<file path="config.mk">
export PLATFORM = ihp-sg13g2
export DESIGN_NAME = heartbeat_scheduler
export DESIGN_NICKNAME = d
export VERILOG_FILES = /design/src/rtl/heartbeat_scheduler.sv
export SDC_FILE = /design/constraint.sdc
export NUM_CORES = 1
export LEC_CHECK = 0
export ABC_AREA = 1
export BUFFER_PORTS_ARGS = -buffer_cell sg13g2_buf_1
export CORE_MARGIN = 20
export CORE_UTILIZATION = 40
export DETAILED_ROUTE_END_ITERATION = 7
export PLACE_DENSITY = 0.67
export SLEW_MARGIN = 20
export SYNTH_ARGS = -nofsm -noshare
export SYNTH_HDL_FRONTEND = slang
export SYNTH_SLANG_ARGS = --single-unit
</file>
<file path="constraint.sdc">
create_clock -name clk -period 2.05 [get_ports clk]
set_input_delay 0.3075 -clock clk [delete_from_list [all_inputs] [get_ports clk]]
set_output_delay 0.3075 -clock clk [all_outputs]
set_load 0.005 [all_outputs]
</file>
<file path="src/rtl/heartbeat_scheduler.sv">
// Heartbeat scheduler: per-channel period counters driven by a divided tick,
// feeding a round-robin valid/ready event offer with sticky overrun flags.
module heartbeat_lane #(
  parameter int PW = 16
) (
  input  logic          clk,
  input  logic          rst_n,
  input  logic          run,
  input  logic          active,
  input  logic          tick,
  input  logic          acc_hit,
  input  logic          ovr_clr,
  input  logic [PW-1:0] period,
  output logic          pending,
  output logic          ovr
);
  logic [PW-1:0] cnt;
  logic [PW-1:0] reload;
  logic          fire;

  assign reload = (period == '0) ? '0 : period - PW'(1);
  assign fire   = run && active && tick && (cnt == '0);

  always_ff @(posedge clk or negedge rst_n) begin
    if (!rst_n) begin
      cnt     <= '0;
      pending <= 1'b0;
      ovr     <= 1'b0;
    end else begin
      // First cycle after reset behaves like activation: load, never fire.
      if (!run || !active) cnt <= reload;
      else if (tick)       cnt <= (cnt == '0) ? reload : cnt - PW'(1);

      // A fire in the accepting cycle keeps the bit set without overrun.
      if (fire)                     pending <= 1'b1;
      else if (acc_hit || !active)  pending <= 1'b0;

      ovr <= (fire && pending && !acc_hit) || (ovr && !ovr_clr);
    end
  end
endmodule

module heartbeat_scheduler #(
  parameter int NCH = 4,
  parameter int PW  = 16
) (
  input  logic                    clk,
  input  logic                    rst_n,
  input  logic                    tick_lvl,
  input  logic [NCH-1:0]          cfg_en,
  input  logic [NCH*PW-1:0]       cfg_period,
  output logic                    evt_valid,
  output logic [$clog2(NCH)-1:0]  evt_ch,
  input  logic                    evt_ready,
  output logic [NCH-1:0]          ovr_flag,
  input  logic [NCH-1:0]          ovr_clr,
  output logic [NCH-1:0]          pending
);
  localparam int CW = $clog2(NCH);

  typedef enum logic {IDLE, OFFER} state_t;
  state_t state, state_nxt;

  logic                   tick_q, run, tick, accept;
  logic [CW-1:0]          rr_ptr, rr_nxt, ch_nxt, sel, sel_hi, sel_lo;
  logic                   hi_hit;
  logic [NCH-1:0]         active, acc_hit;
  logic [NCH-1:0][PW-1:0] period;

  assign period    = cfg_period;
  assign tick      = tick_lvl & ~tick_q;
  assign evt_valid = (state == OFFER);
  assign accept    = evt_valid & evt_ready;

  for (genvar i = 0; i < NCH; i++) begin : g_lane
    assign active[i]  = cfg_en[i] && (period[i] != '0);
    assign acc_hit[i] = accept && (evt_ch == CW'(i));

    heartbeat_lane #(.PW(PW)) u_lane (
      .clk     (clk),
      .rst_n   (rst_n),
      .run     (run),
      .active  (active[i]),
      .tick    (tick),
      .acc_hit (acc_hit[i]),
      .ovr_clr (ovr_clr[i]),
      .period  (period[i]),
      .pending (pending[i]),
      .ovr     (ovr_flag[i])
    );
  end

  // Descending scan leaves the lowest match; prefer indices at/above rr_ptr.
  always_comb begin
    hi_hit = 1'b0;
    sel_hi = '0;
    sel_lo = '0;
    for (int i = NCH-1; i >= 0; i--) begin
      if (pending[i]) sel_lo = CW'(i);
      if (pending[i] && (CW'(i) >= rr_ptr)) begin
        sel_hi = CW'(i);
        hi_hit = 1'b1;
      end
    end
    sel = hi_hit ? sel_hi : sel_lo;
  end

  always_comb begin
    state_nxt = state;
    ch_nxt    = evt_ch;
    rr_nxt    = rr_ptr;
    case (state)
      IDLE: if (|pending) begin
        state_nxt = OFFER;
        ch_nxt    = sel;
      end
      OFFER: if (evt_ready) begin
        state_nxt = IDLE;
        rr_nxt    = (evt_ch == CW'(NCH-1)) ? '0 : evt_ch + CW'(1);
      end
      default: state_nxt = IDLE;
    endcase
  end

  always_ff @(posedge clk or negedge rst_n) begin
    if (!rst_n) begin
      tick_q <= 1'b0;
      run    <= 1'b0;
      state  <= IDLE;
      evt_ch <= '0;
      rr_ptr <= '0;
    end else begin
      tick_q <= tick_lvl;
      run    <= 1'b1;
      state  <= state_nxt;
      evt_ch <= ch_nxt;
      rr_ptr <= rr_nxt;
    end
  end
endmodule

</file>
<file path="ihp-sg13g2_excerpts/config.mk">
# From ihp-sg13g2/config.mk (excerpt)
# The design's config.mk overrides what is set with ?=.
export DONT_USE_CELLS += \
sg13g2_lgcp_1 \
sg13g2_sighold \
sg13g2_slgcp_1 \
sg13g2_dfrbp_2
export IO_PLACER_V ?= Metal2
export IO_PLACER_H ?= Metal3
export MIN_ROUTING_LAYER    ?= Metal2
export MAX_ROUTING_LAYER    ?= Metal5
</file>
<file path="ihp-sg13g2_excerpts/tech.lef">
# From ihp-sg13g2/lef/sg13g2_tech.lef (excerpt)
LAYER Metal2
  TYPE ROUTING ;
  DIRECTION VERTICAL ;
  PITCH 0.48 ;
  WIDTH 0.20 ;
END Metal2
LAYER Metal3
  TYPE ROUTING ;
  DIRECTION HORIZONTAL ;
  PITCH 0.42 ;
  WIDTH 0.20 ;
END Metal3
LAYER Metal4
  TYPE ROUTING ;
  DIRECTION VERTICAL ;
  PITCH 0.48 ;
  WIDTH 0.20 ;
END Metal4
LAYER Metal5
  TYPE ROUTING ;
  DIRECTION HORIZONTAL ;
  PITCH 0.42 ;
  WIDTH 0.20 ;
END Metal5
# From ihp-sg13g2/lef/sg13g2_stdcell.lef (excerpt)
SITE CoreSite
  CLASS CORE ;
  SIZE 0.48 BY 3.78 ;
END CoreSite
</file>
<file path="ihp-sg13g2_excerpts/setRC.tcl">
# From ihp-sg13g2/setRC.tcl (excerpt)
# Resistance in kohm and capacitance in pF, per um of wire. Final timing uses extracted values instead.
set_layer_rc -layer Metal2 -resistance 2.53519E-03 -capacitance 1.69121E-04
set_layer_rc -layer Metal3 -resistance 1.54329E-03 -capacitance 1.82832E-04
set_layer_rc -layer Metal4 -resistance 6.31424E-04 -capacitance 1.66454E-04
set_layer_rc -layer Metal5 -resistance 6.84051E-04 -capacitance 8.57431E-05
set_wire_rc -signal -resistance 2.07259E-03 -capacitance 1.73072E-04
set_wire_rc -clock -resistance 2.48603E-03 -capacitance 1.44812E-04
</file>
<file path="ihp-sg13g2_excerpts/cells.lib">
/* Parts of the Liberty data used for synthesis and timing (excerpt, values as in the source). It
   holds, for a selection of cell families, the type with the most total area after synthesis (run
   1). Some cells of the worst setup path after layout (run 1) are included. Some of that path's
   arcs have their delay table, with only the index points near the path's slews and loads. Further
   tables are examples, with their first few index points only. Other cells, attributes and tables
   are omitted. */
/* ihp-sg13g2/lib/sg13g2_stdcell_typ_1p20V_25C.lib */
library (sg13g2_stdcell_typ_1p20V_25C) {
  delay_model : table_lookup;
  capacitive_load_unit (1,pf);
  leakage_power_unit : "1pW";
  time_unit : "1ns";
  voltage_unit : "1V";
  nom_temperature : 25;
  nom_voltage : 1.2;
  operating_conditions (sg13g2_stdcell_typ_1p20V_25C) {
    process : 1;
    temperature : 25;
    voltage : 1.2;
  }
  lu_table_template (TIMING_DELAY_7x7ds1) {
    variable_1 : input_net_transition;
    variable_2 : total_output_net_capacitance;
  }
  power_lut_template (passive_POWER_7x1ds1) {
    variable_1 : input_transition_time;
  }
  cell (sg13g2_buf_4) {
    area : 14.5152;
    pin (X) {
      direction : "output";
      function : "A";
      max_capacitance : 1.2;
      timing () {
        related_pin : "A";
        timing_sense : positive_unate;
        timing_type : combinational;
        cell_fall (TIMING_DELAY_7x7ds1) {
          index_1 ("0.0186, 0.0966, 0.174");
          index_2 ("0.001, 0.0936");
          values ( \
            "0.0624446, 0.126646", \
            "0.0998451, 0.165055", \
            "0.124525, 0.191821" \
          );
        }
      }
    }
    pin (A) {
      direction : "input";
      capacitance : 0.00370215;
      rise_capacitance : 0.0038592;
      fall_capacitance : 0.00354511;
    }
  }
  cell (sg13g2_dfrbpq_1) {
    area : 48.9888;
    cell_leakage_power : 510.516;
    pin (Q) {
      direction : "output";
      function : "IQ";
      max_capacitance : 0.3;
    }
    pin (CLK) {
      direction : "input";
      capacitance : 0.00276968;
      rise_capacitance : 0.00296935;
      fall_capacitance : 0.00253673;
      internal_power () {
        rise_power (passive_POWER_7x1ds1) {
          index_1 ("0.0186, 0.0966, 0.174");
          values ( \
            "0.0110468, 0.0106605, 0.0106869" \
          );
        }
      }
    }
    pin (D) {
      direction : "input";
      capacitance : 0.00141962;
      rise_capacitance : 0.00140953;
      fall_capacitance : 0.00142972;
    }
    pin (RESET_B) {
      direction : "input";
      capacitance : 0.00508666;
      rise_capacitance : 0.00509659;
      fall_capacitance : 0.00507838;
    }
    ff (IQ,IQN) {
      clear : "RESET_B'";
      clocked_on : "CLK";
      next_state : "D";
    }
  }
  cell (sg13g2_dfrbpq_2) {
    area : 50.8032;
    pin (Q) {
      direction : "output";
      function : "IQ";
      max_capacitance : 0.6;
      timing () {
        related_pin : "CLK";
        timing_sense : non_unate;
        timing_type : rising_edge;
        cell_fall (TIMING_DELAY_7x7ds1) {
          index_1 ("0.0186, 0.0966, 0.174");
          index_2 ("0.001, 0.0468");
          values ( \
            "0.166796, 0.229169", \
            "0.204373, 0.266674", \
            "0.229688, 0.291984" \
          );
        }
      }
    }
    pin (CLK) {
      direction : "input";
      capacitance : 0.00277906;
      rise_capacitance : 0.00297907;
      fall_capacitance : 0.00254571;
    }
    pin (D) {
      direction : "input";
      capacitance : 0.00142328;
      rise_capacitance : 0.00141333;
      fall_capacitance : 0.00143324;
    }
    pin (RESET_B) {
      direction : "input";
      capacitance : 0.00513072;
      rise_capacitance : 0.00514108;
      fall_capacitance : 0.00512209;
    }
    ff (IQ,IQN) {
      clear : "RESET_B'";
      clocked_on : "CLK";
      next_state : "D";
    }
  }
  cell (sg13g2_inv_1) {
    area : 5.4432;
    cell_leakage_power : 63.0032;
    pin (Y) {
      direction : "output";
      function : "!(A)";
      max_capacitance : 0.3;
      timing () {
        related_pin : "A";
        timing_sense : negative_unate;
        timing_type : combinational;
        cell_fall (TIMING_DELAY_7x7ds1) {
          index_1 ("0.0186, 0.0966");
          index_2 ("0.001, 0.0234");
          values ( \
            "0.0198838, 0.0721482", \
            "0.0396842, 0.11785" \
          );
        }
      }
    }
    pin (A) {
      direction : "input";
      capacitance : 0.00286745;
      rise_capacitance : 0.0029192;
      fall_capacitance : 0.00281571;
    }
  }
  cell (sg13g2_nand2_1) {
    area : 7.2576;
    cell_leakage_power : 81.2456;
    pin (Y) {
      direction : "output";
      function : "!(A*B)";
      max_capacitance : 0.3;
    }
    pin (A) {
      direction : "input";
      capacitance : 0.00288593;
      rise_capacitance : 0.00292764;
      fall_capacitance : 0.00284422;
    }
    pin (B) {
      direction : "input";
      capacitance : 0.00297812;
      rise_capacitance : 0.00309603;
      fall_capacitance : 0.0028602;
    }
  }
  cell (sg13g2_nand3_1) {
    area : 9.072;
    pin (Y) {
      direction : "output";
      function : "!(A*B*C)";
      max_capacitance : 0.3;
      timing () {
        related_pin : "B";
        timing_sense : negative_unate;
        timing_type : combinational;
        cell_fall (TIMING_DELAY_7x7ds1) {
          index_1 ("0.0186, 0.0966");
          index_2 ("0.001, 0.0234");
          values ( \
            "0.0533148, 0.188643", \
            "0.0793009, 0.223065" \
          );
        }
      }
    }
    pin (A) {
      direction : "input";
      capacitance : 0.00287977;
      rise_capacitance : 0.00291574;
      fall_capacitance : 0.0028438;
    }
    pin (B) {
      direction : "input";
      capacitance : 0.00300949;
      rise_capacitance : 0.00311491;
      fall_capacitance : 0.00290407;
    }
    pin (C) {
      direction : "input";
      capacitance : 0.00297917;
      rise_capacitance : 0.00310025;
      fall_capacitance : 0.00285809;
    }
  }
  cell (sg13g2_nor3_2) {
    area : 16.3296;
    pin (Y) {
      direction : "output";
      function : "!(A+B+C)";
      max_capacitance : 0.6;
      timing () {
        related_pin : "B";
        timing_sense : negative_unate;
        timing_type : combinational;
        cell_rise (TIMING_DELAY_7x7ds1) {
          index_1 ("0.0186, 0.0966, 0.174");
          index_2 ("0.001, 0.0468");
          values ( \
            "0.0646975, 0.269395", \
            "0.0892436, 0.298488", \
            "0.103805, 0.324675" \
          );
        }
      }
    }
    pin (A) {
      direction : "input";
      capacitance : 0.00575969;
      rise_capacitance : 0.00569391;
      fall_capacitance : 0.00582547;
    }
    pin (B) {
      direction : "input";
      capacitance : 0.0057518;
      rise_capacitance : 0.00575015;
      fall_capacitance : 0.00575344;
    }
    pin (C) {
      direction : "input";
      capacitance : 0.00557185;
      rise_capacitance : 0.00574315;
      fall_capacitance : 0.00540054;
    }
  }
  cell (sg13g2_xnor2_1) {
    area : 14.5152;
    cell_leakage_power : 194.767;
    pin (Y) {
      direction : "output";
      function : "!(A^B)";
      max_capacitance : 0.3;
    }
    pin (A) {
      direction : "input";
      capacitance : 0.00562179;
      rise_capacitance : 0.00565498;
      fall_capacitance : 0.0055886;
    }
    pin (B) {
      direction : "input";
      capacitance : 0.00508831;
      rise_capacitance : 0.00510961;
      fall_capacitance : 0.00506701;
    }
  }
}
</file>
# Word-level counts from Yosys, hierarchy flattened
# Cells that the tools add are included.
# totals
reg_bits	79
romBits	0
word_cells	160
mem_bits_rw	0
latch_bits	0
memories	0
output_inout_bits	11
# op_classes
n_reduce_logical	84
mul	0
n_div	0
order_cmp	3
shifts	0
n_mux	40
n_eq_ne	3
bitwise	4
n_addsub	9
# ops
cell	n
$mux 16	16
$logic_not 16->1	8
$sub 16x1->16 const B	8
$reduce_bool 16->1	4
$logic_and 1x1->1	35
$mux 2	9
$reduce_bool 2->1	8
$mux 1	14
$logic_not 1->1	13
$logic_or 1x1->1	12
$eq 2x2->1 const B	2
$ge 1x2->1 const A	2
$reduce_and 2->1	2
$reduce_or 4->1	1
$add 2x1->2 const B	1
$and 1x1->1	2
$eq 2x1->1 const B	1
$ge 2x2->1 const A	1
$logic_not 2->1	1
$not 1->1	2
$pmux 1 s2	1

# Longest topological paths before layout
# Gate-level depths: netlist (run 1).
# logic_depth
depth_word	8
ltp_mapped	18

# By module
# A second synthesis (run 1) with hierarchy kept.
# unflattened
cells_unflattened	910
hier_area_um2	11394.4
# modules_own_cells
mod	seq_area_each_um2	n_inst	cells_each	area_each_um2
heartbeat_lane	881.8	4	199	2554.7
heartbeat_scheduler	342.9	1	114	1175.7

# Least setup slack after synthesis (run 1)
# No wires, ideal clock.
# synth_path
kind	in2reg
from	input cfg_period[1]
to	register g_lane[0].u_lane.cnt[8]
slack_ps	104
t_required_ps	1933
path_stages	14
n_path_buf	3
arrival_ps	1829
cell_sequence	nor2_2 > nand4_1 > nor3_2 > nand4_1 > nor3_2 > nand3_1 > nor3_2 > nor3_2 > buf_8 > nand2_2 > buf_16 > buf_16 > nand3_1 > nand2_2
# synth_between
elab_chain_cells	5
word_cells_on_any_way	11
classes_between	add/sub: 1; mux: 4; reduce/logical: 6
# synth_lines
item	line_no	source
start, declared	51	input logic [NCH*PW-1:0] cfg_period,
$sub 16x1->16 (tied with other cells)	21	assign reload = (period == '0) ? '0 : period - PW'(1);
$mux 16 or $logic_and 1x1->1 (tied branches)	21, 76	
$mux 16 or $logic_not 1->1 (tied branches)	32, 31	
$mux 16 or $logic_or 1x1->1 (tied branches)	32, 31	
$mux 16 or $reduce_bool 2->1 (tied branches)	-	
end signal, assigned	31	if (!run || !active) cnt <= reload;
end signal, assigned	32	else if (tick) cnt <= (cnt == '0) ? reload : cnt - PW'(1);
end, declared	17	logic [PW-1:0] cnt;
# Parallel ways exist; a longest one is shown, timed or not. The select of a mux whose other input is x is not followed.
# A chain may end at the register's enable or synchronous reset.

# Worst setup path after layout (run 1)
# layout_path
from	register g_lane[2].u_lane.cnt[1]
to	register g_lane[2].u_lane.cnt[7]
# layout_between
elab_chain_cells	4
word_cells_on_any_way	5
classes_between	add/sub: 1; mux: 3; reduce/logical: 1
# layout_lines
item	line_no
start, declared	17
start signal, assigned	31
start signal, assigned	32
$sub 16x1->16 or $logic_not 16->1 (tied branches)	32
$mux 16 (*) (2 in a row)	32
$mux 16 (*)	31
# Mark *: on every way between the ends. The rest lies on a longest branch, timed or not. The select of a mux whose other input is x is not followed.

# Use of the excerpt's cells after synthesis (run 1)
# synth_cells_by_type
cell	n	total_area_um2
dfrbpq_1	79	3870.1
nand2_1	203	1473.3
nand3_1	134	1215.6
xnor2_1	38	551.6
inv_1	89	484.4
nor3_2	22	359.3
buf_4	12	174.2
types not in the excerpt (22)	305	3343.9
total	882	11472.5

# Slew, load and delay along the final worst setup path (run 1)
# Loads are pin plus wire capacitance. Wire resistance can move a delay away from a plain table lookup.
# layout_launch
kind	reg2reg
launch_clock_arrival_ns	0.2940
# layout_path_arcs
cell	arc	edges	input_wire_delay_ns	in_slew_ns	fanout	load_pF	cell_delay_ns
dfrbpq_2	CLK to Q	rise to fall	0.0000	0.0278	3	0.0179	0.1941
nor2_2	A to Y	fall to rise	0.0003	0.0402	2	0.0115	0.0780
nand2_2	A to Y	rise to fall	0.0002	0.0650	2	0.0123	0.0679
nor2_2	A to Y	fall to rise	0.0001	0.0539	2	0.0121	0.0846
nand2_2	A to Y	rise to fall	0.0002	0.0718	2	0.0131	0.0724
nor2_2	A to Y	fall to rise	0.0001	0.0573	3	0.0112	0.0831
nand3b_1	B to Y	rise to fall	0.0001	0.0678	2	0.0130	0.1477
nor3_2	B to Y	fall to rise	0.0002	0.1315	2	0.0115	0.1452
nand2_2	B to Y	rise to fall	0.0000	0.1138	2	0.0154	0.0968
nor2_2	B to Y	fall to rise	0.0002	0.0642	2	0.0123	0.0815
inv_1	A to Y	rise to fall	0.0000	0.0725	2	0.0119	0.0675
nor3_2	B to Y	fall to rise	0.0001	0.0519	3	0.0116	0.1230
nand3_1	A to Y	rise to fall	0.0001	0.1096	3	0.0139	0.1588
buf_2	A to X	fall to fall	0.0002	0.1429	3	0.0138	0.1293
buf_4	A to X	fall to fall	0.0002	0.0370	8	0.0361	0.0954
nand3_1	B to Y	fall to rise	0.0002	0.0413	1	0.0039	0.0464
nand3_1	B to Y	rise to fall	0.0000	0.0503	1	0.0036	0.0798
nand2_1	A to Y	fall to rise	0.0000	0.0643	1	0.0047	0.0477
# layout_capture
arrival_ns	2.0955
t_required_ns	2.2254
slack_ns	0.1299

==> metrics.md, run 1 <==
| Metric | Value |
|---|---|
| Synth warn | `1` |
| CP Data Arrival Time | `2.10 ns` |
| Mean Syn Cell Area | `13.01 sq um` |
| CP top delay family | `simple AND/OR/NAND/NOR gates` |
| I/O pin count | `87` |
| Post-route setup slack | `0.1299 ns` |
| Power density over cell area | `349.3 nW/um^2` |
| Post-CTS Hold Buffers | `0` |
| # diodes | `0` |
| Yosys reg bits | `79` |
| Total design power | `0.004628 W` |
| Core area | `28100 sq um` |
| Metal3 Track Usage GR | `11.03%` |
| P&R area growth vs syn | `15.47%` |
| Most used routing layer | `Metal2` |
| GRT Resource Usage Total | `6.642%` |
| Antenna violations before repair | `0` |
| Die Ht | `209.4 um` |
| Worst-Margin Slew | `0.4170 ns` |
| Worst slack, placed | `-0.008521 ns` |
| Min-Delay Path Class | `in2reg` |
| CTS Root Cell | `buf_8` |
| Layout net count | `1150` |
| CP max stage cell | `dfrbpq_2` |
| Max-slew violations | `0` |
| GRT Metal2 Usage | `16.08%` |
| TritonCTS clock tree | `done` |
| Crit start category | `flop` |
| Tap cells | `0` |
| Commonest non-fill, non-tap cell in the layout | `nand2_1` |
| Final period utilization | `93.66%` |
| Die W | `209.4 um` |
| Largest net degree at the start of global routing | `17` |
| Sequential element share of the synthesized area | `33.73%` |
| First-pass GRT wire length | `34840 um` |
| Slew HR | `83.37%` |
| Status | `finished with violations` |
| Setup crit end kind | `flop` |
| Mapped Area | `11470 sq um` |
| Total CTS buffers | `17` |
| Max-fanout violation count | `1` |
| Vias in the first global route | `5951` |
| LEAKAGE | `987.0 nW` |
| Hpwl dp | `17280 um` |
| Buffers and inverters on the worst path | `3` |
| DRT Wirelength | `21610 um` |
| Max rail drop VDD | `6.679 mV` |
| Yosys top cell area share | `33.73%` |
| Share of cells above drive strength 1 | `13.98%` |
| Via density per instance | `5.372` |
| CP Max Fanout | `8` |
| Data required time at the worst endpoint | `2.23 ns` |
| PortBufs | `86` |
| TritonRoute pass-1 iters | `4` |
| Max cap viols | `0` |
| Crit path cell chain | `nor2_2 > nand2_2 > nor2_2 > nand2_2 > nor2_2 > nand3b_1 > nor3_2 > nand2_2 > nor2_2 > inv_1 > nor3_2 > nand3_1 > buf_2 > buf_4 > nand3_1 > nand3_1 > nand2_1` |
| Via count | `5764` |
| # fillers | `1773` |
| Clock Latency Late Sink | `0.30 ns` |
| CP peak stage delay | `0.19 ns` |
| Hold Vio Cnt, Final | `0` |
| Violated checks | `fanout limit` |
| DR DRC count | `0` |
| Syn Nets | `958` |
| Cells after Synth | `882` |
| Htree depth | `4` |
| Detail Route Antenna Nets | `0` |
| Grt total ovfl | `0` |
| Synth area leader | `dfrbpq_1` |
| Tmin final | `1.920 ns` |
| Most common cell on crit path | `nor2_2` |
| WL/cell | `20.14 um` |
| Die area | `43830 sq um` |
| CTS sink cnt | `79` |
| 1st-iter DRT viols | `226` |
| Initial core utilization | `40.83%` |
| Main area contributors after synthesis | `dfrbpq_1 34%, nand2_1 13%, nand3_1 11%` |
| Gpl congestion | `0.5333` |
| Min Hold Slack | `0.1017 ns` |
| Critical path type | `reg2reg` |
| Grt Metal4 use | `0%` |
| Clk pin slew, worst setup/hold paths | `0.03 ns` |
| Final setup viols | `0` |
| Synth cell types | `29` |
| Clock Path Buffers | `2` |
| FMAX | `0.5208 GHz` |
| Commonest cells after routing, fill and taps aside | `193 x nand2_1, 191 x buf_1, 134 x nand3_1, 90 x inv_1, 76 x dfrbpq_1` |
| Rows | `44` |
| Fin Setup TNS | `0 ns` |
| Clock Skew | `0.003547 ns` |
[cells in the mapped netlist, drive strengths merged]
master  instances
a21o            4
a21oi          19
and2           10
buf            43
dfrbpq         79
inv            95
nand2         250
nand2b         14
nand3         134
nand3b         11
nand4           8
nor2           46
nor2b          23
nor3           31
nor4            1
o21ai          51
tiehi           1
xnor2          38
xor2           24
[logic make-up after synthesis]
| group | share of synthesized area [%] |
|---|---|
| and+or+nand+nor | 40.79 |
| buffers and inverters | 11.59 |
| DFF | 33.73 |
| AOI/OAI and AO/OA | 5.978 |
| xor gates and xnor gates | 7.844 |
| other | 0.06326 |
[per-stage QoR]
step / instance area (sq um) / utilization (%) / instances
detailed placement: 12250 / 43.60 / 1034
CTS: 13030 / 46.36 / 1054
finish: 13250 / 47.14 / 1073
floorplan: 11470 / - / 882
global placement: 12250 / 43.60 / 1034
global route: 13250 / 47.14 / 1073
[registers in the layout, summed over array words and instances, names as in the netlist]
| signal | cells |
|---|---|
| evt_valid | 1 |
| tick_q | 1 |
| g_lane.u_lane.cnt | 64 |
| evt_ch | 2 |
| rr_ptr | 2 |
| g_lane.u_lane.ovr | 4 |
| g_lane.u_lane.pending | 4 |
| run | 1 |
[area by class of cell]
| class | count | area, sq um | share of cell area, % |
|---|---|---|---|
| clock buffer | 17 | 749.3 | 5.657 |
| clock inverter | 1 | 5.443 | 0.04109 |
| inverter | 95 | 557.0 | 4.205 |
| multi-input combinational | 664 | 6334 | 47.82 |
| sequential | 79 | 3876 | 29.26 |
| tie | 1 | 7.258 | 0.05479 |
| timing repair buffer | 216 | 1718 | 12.97 |
[final timing paths]
path | slack, ns | from | endpoint | depth (start not counted)
setup reg to reg | 0.13 | g_lane[2].u_lane.cnt[1] | g_lane[2].u_lane.cnt[7] | 17
hold reg to reg | 0.29 | g_lane[3].u_lane.cnt[15] | g_lane[3].u_lane.cnt[15] | 2
max in group asynchronous | 1.16 | rst_n | g_lane[2].u_lane.cnt[14] | 3
min in group asynchronous | 0.37 | rst_n | g_lane[1].u_lane.cnt[12] | 1
hold / removal | 0.10 | tick_lvl | tick_q | 1
setup / recovery | 0.13 | g_lane[2].u_lane.cnt[1] | g_lane[2].u_lane.cnt[7] | 17
[timing repair]
action / 4_1_cts / 5_1_grt
pin swaps: 2 / 23
setup buffers: 2 / 19
endpoints found under the hold margin: 0 / 0
gates resized for setup: 2 / 26
setup endpoints to repair: 12 / 72
[where the power goes]
| group | internal (W) | switching [W] |
|---|---|---|
| Combinational | 0.000263 | 0.000308 |
| Clock | 0.00117 | 0.000492 |
| Sequential | 0.00228 | 0.000112 |
| Total | 0.00371 | 0.000912 |
[layer usage]
| layer | routed length, um | vias up | share of wire [%] |
|---|---|---|---|
| Metal1 | - | 3265 | - |
| Metal2 | 11810 | 2459 | 55 |
| Metal3 | 9625 | 40 | 45 |
| Metal4 | 179 | 0 | 0.83 |
| Metal5 | 0 | - | 0 |
No activity file was read; power rests on OpenSTA's default activity.
==> inputs of run 2 (changes only) <==
--- a/config.mk
+++ b/config.mk
@@ -6,11 +6,11 @@
 export NUM_CORES = 1
 export LEC_CHECK = 0
 export ABC_AREA = 1
-export BUFFER_PORTS_ARGS = -buffer_cell sg13g2_buf_1
-export CORE_MARGIN = 20
+export CORE_MARGIN = 25
 export CORE_UTILIZATION = 40
 export DETAILED_ROUTE_END_ITERATION = 7
-export PLACE_DENSITY = 0.67
+export DONT_BUFFER_PORTS = 1
+export PLACE_DENSITY = 0.63
 export SLEW_MARGIN = 20
 export SYNTH_ARGS = -nofsm -noshare
 export SYNTH_HDL_FRONTEND = slang
==> metrics.md, run 2 (synthesis results as in run 1) <==
| Metric | Value |
|---|---|
| Clk pin slew, worst setup/hold paths | `0.03 ns (about the same)` |
| Layout net count | `1048 (-8.9%)` |
| Final period utilization | `94.93% (+1.3 points)` |
| Hold Vio Cnt, Final | `0 (unchanged)` |
| Crit. Startpoint | `g_lane[1].u_lane.cnt[0]` |
| Power density over cell area | `364.7 nW/um^2 (+4.4%)` |
| Psw | `0.0008910 W (-2.4%)` |
| CP max stage cell | `dfrbpq_1` |
| GRT Resource Usage Total | `6.145% (-0.50 points)` |
| I/O pin count | `87 (unchanged)` |
| CP Max Fanout | `4 (-4)` |
| Tap cells | `0 (unchanged)` |
| Clock share of power | `36.7% (+0.8 points)` |
| Max cap viols | `0 (unchanged)` |
| Vias in the first global route | `5551 (-6.7%)` |
| PortBufs | `0 (-100%)` |
| Rows | `44 (unchanged)` |
| Register share of total power | `52.3% (+0.5 points)` |
| Die Ht | `219.4 um (+4.8%)` |
| Max reg flops | `64 (unchanged)` |
| FMAX | `0.5139 GHz (-1.3%)` |
| Final Util | `44.85% (-2.3 points)` |
| Worst slack, placed | `-0.007225 ns (+0.001296 ns)` |
| Largest net degree at the start of global routing | `80 (+63)` |
| Top reg by flops | `g_lane.u_lane.cnt` |
| CP top delay family | `simple AND/OR/NAND/NOR gates` |
| CTS sink cnt | `79 (unchanged)` |
| TritonCTS clock tree | `done` |
| Clock Latency Late Sink | `0.30 ns (about the same)` |
| Die W | `219.4 um (+4.8%)` |
| DRT Wirelength | `22110 um (+2.3%)` |
| Crit path cell chain | `nor2_2 > nand2_2 > nor2_2 > nand2_2 > nor2_2 > nand3b_1 > nor3_2 > nand2_2 > nor2_1 > inv_1 > nor3_2 > nand3_1 > buf_4 > buf_1 > buf_1 > nand3_1 > nand3_1 > nand2_1` |
| Grt total ovfl | `0 (unchanged)` |
| Commonest non-fill, non-tap cell in the layout | `nand2_1` |
| Final setup viols | `0 (unchanged)` |
| Data required time at the worst endpoint | `2.23 ns (about the same)` |
| Levels on crit path | `18 (+1)` |
| Violated checks | `fanout limit` |
| Post-route setup slack | `0.1039 ns (-0.02598 ns)` |
| Cells on worst reg2reg path | `18 (+1)` |
| 1st-iter DRT viols | `191 (-15%)` |
| Via count | `5553 (-3.7%)` |
| Clock Path Buffers | `2 (unchanged)` |
| Worst r2r src | `g_lane[1].u_lane.cnt[0]` |
| Tmin final | `1.946 ns (+0.02598 ns)` |
| Top flop regs | `g_lane.u_lane.cnt: 64 flops, g_lane.u_lane.ovr: 4 flops, g_lane.u_lane.pending: 4 flops` |
| Max-fanout violation count | `1 (unchanged)` |
| Buffers and inverters on the worst path | `4 (+1)` |
| DR DRC count | `0 (unchanged)` |
| Worst-Margin Slew | `0.3044 ns (-0.1126 ns)` |
| TritonRoute pass-1 iters | `4 (unchanged)` |
| CP peak stage delay | `0.21 ns (+0.02 ns)` |
| Switching share of power | `19.44% (-0.28 points)` |
| Internal | `0.003691 W (-0.62%)` |
| Clock Skew | `0.005841 ns (+0.002294 ns)` |
| Worst r2r dst | `g_lane[1].u_lane.cnt[11]` |
| Detail Route Antenna Nets | `0 (unchanged)` |
| Gpl congestion | `0.5094 (-4.5%)` |
| Antenna violations before repair | `0 (unchanged)` |
| Initial core utilization | `40.94% (+0.12 points)` |
| LEAKAGE | `1028 nW (+4.1%)` |
| Max-slew violations | `0 (unchanged)` |
| Total CTS buffers | `17 (unchanged)` |
| # diodes | `0 (unchanged)` |
| CTS Root Cell | `buf_8` |
| Die area | `48120 sq um (+9.8%)` |
| Share of cells above drive strength 1 | `15.24% (+1.3 points)` |
| Setup crit end kind | `flop` |
| Slew HR | `87.86% (+4.5 points)` |
| Commonest cells after routing, fill and taps aside | `193 x nand2_1, 134 x nand3_1, 90 x inv_1, 86 x buf_1, 79 x dfrbpq_1` |
| Core area | `28020 sq um (-0.28%)` |
| WL/cell | `22.77 um (+13%)` |
| Via density per instance | `5.719 (+6.5%)` |
| Critical path type | `reg2reg` |
| First-pass GRT wire length | `34380 um (-1.3%)` |
| Hpwl dp | `16880 um (-2.3%)` |
| Min-Delay Path Class | `in2async` |
| CP Data Arrival Time | `2.13 ns (+0.03 ns)` |
| Status | `finished with violations` |
| Htree depth | `4 (unchanged)` |
| P&R area growth vs syn | `9.536%` |
| Crit start category | `flop` |
| Slack of the worst reg-to-reg path | `0.10 ns (-0.03 ns)` |
| Comb pwr share | `11.0% (-1.3 points)` |
| Max rail drop VDD | `10.51 mV (+57%)` |
==> run 2: what timing repair did <==
item | 4_1_cts | 5_1_grt
pin swaps | 3 | 21
setup buffers | 1 | 18
setup endpoints to repair | 18 | 71
hold buffers | 0 | 1
cloned | 0 | 0
resized for setup | 2 | 19
endpoints found under the hold margin | 0 | 1
==> run 2: how the worst max path moves through the flow <==
stage	end	slack, ns
2_1_floorplan	g_lane[0].u_lane.cnt[8]	0.10
3_5_place_dp	g_lane[1].u_lane.cnt[0]	-0.007
4_1_cts	g_lane[3].u_lane.cnt[12]	0.03
5_1_grt	g_lane[1].u_lane.cnt[12]	-0.05
3_3_place_gp	g_lane[1].u_lane.cnt[1]	0.00002
6_report	g_lane[1].u_lane.cnt[11]	0.10
==> run 2: layout make-up <==
class | count | area [sq um]
multi-input combinational | 664 | 6330
tie | 1 | 7.258
clock buffer | 17 | 749.3
sequential | 79 | 3870
clock inverter | 1 | 5.443
inverter | 95 | 557.0
fill | 1764 | 15460
timing repair buffer | 114 | 1047
==> run 2: layer usage <==
layer,up-vias,wire (um),part of all wire [%],GRT usage [%]
Metal5,-,0,0,0
Metal4,0,233,1.1,0
Metal3,45,9788,44,10.15
Metal2,2448,12090,55,14.93
Metal1,3060,-,-,-
==> run 2: power by group through the flow <==
stage / Sequential (W) / Combinational (W) / Clock, W
2_1_floorplan: 0.00238 / 0.000427 / 0
3_3_place_gp: 0.00241 / 0.000480 / 0
3_5_place_dp: 0.00241 / 0.000487 / 0
4_1_cts: 0.00240 / 0.000490 / 0.00172
5_1_grt: 0.00241 / 0.000566 / 0.00179
6_report: 0.00240 / 0.000502 / 0.00168
==> run 2: stage by stage <==
stage	cells	power [W]	area (sq um)	hold WS, ns	TNS, ns
finish	971	0.004583	12570	0.1112	0
global route	971	0.004769	12570	0.09010	-0.2160
CTS	952	0.004610	12350	0.01410	0
detailed placement	933	0.002896	11580	0.2883	-0.01742
global placement	933	0.002887	11580	0.2843	0
floorplan	882	0.002809	11470	0.2626	0
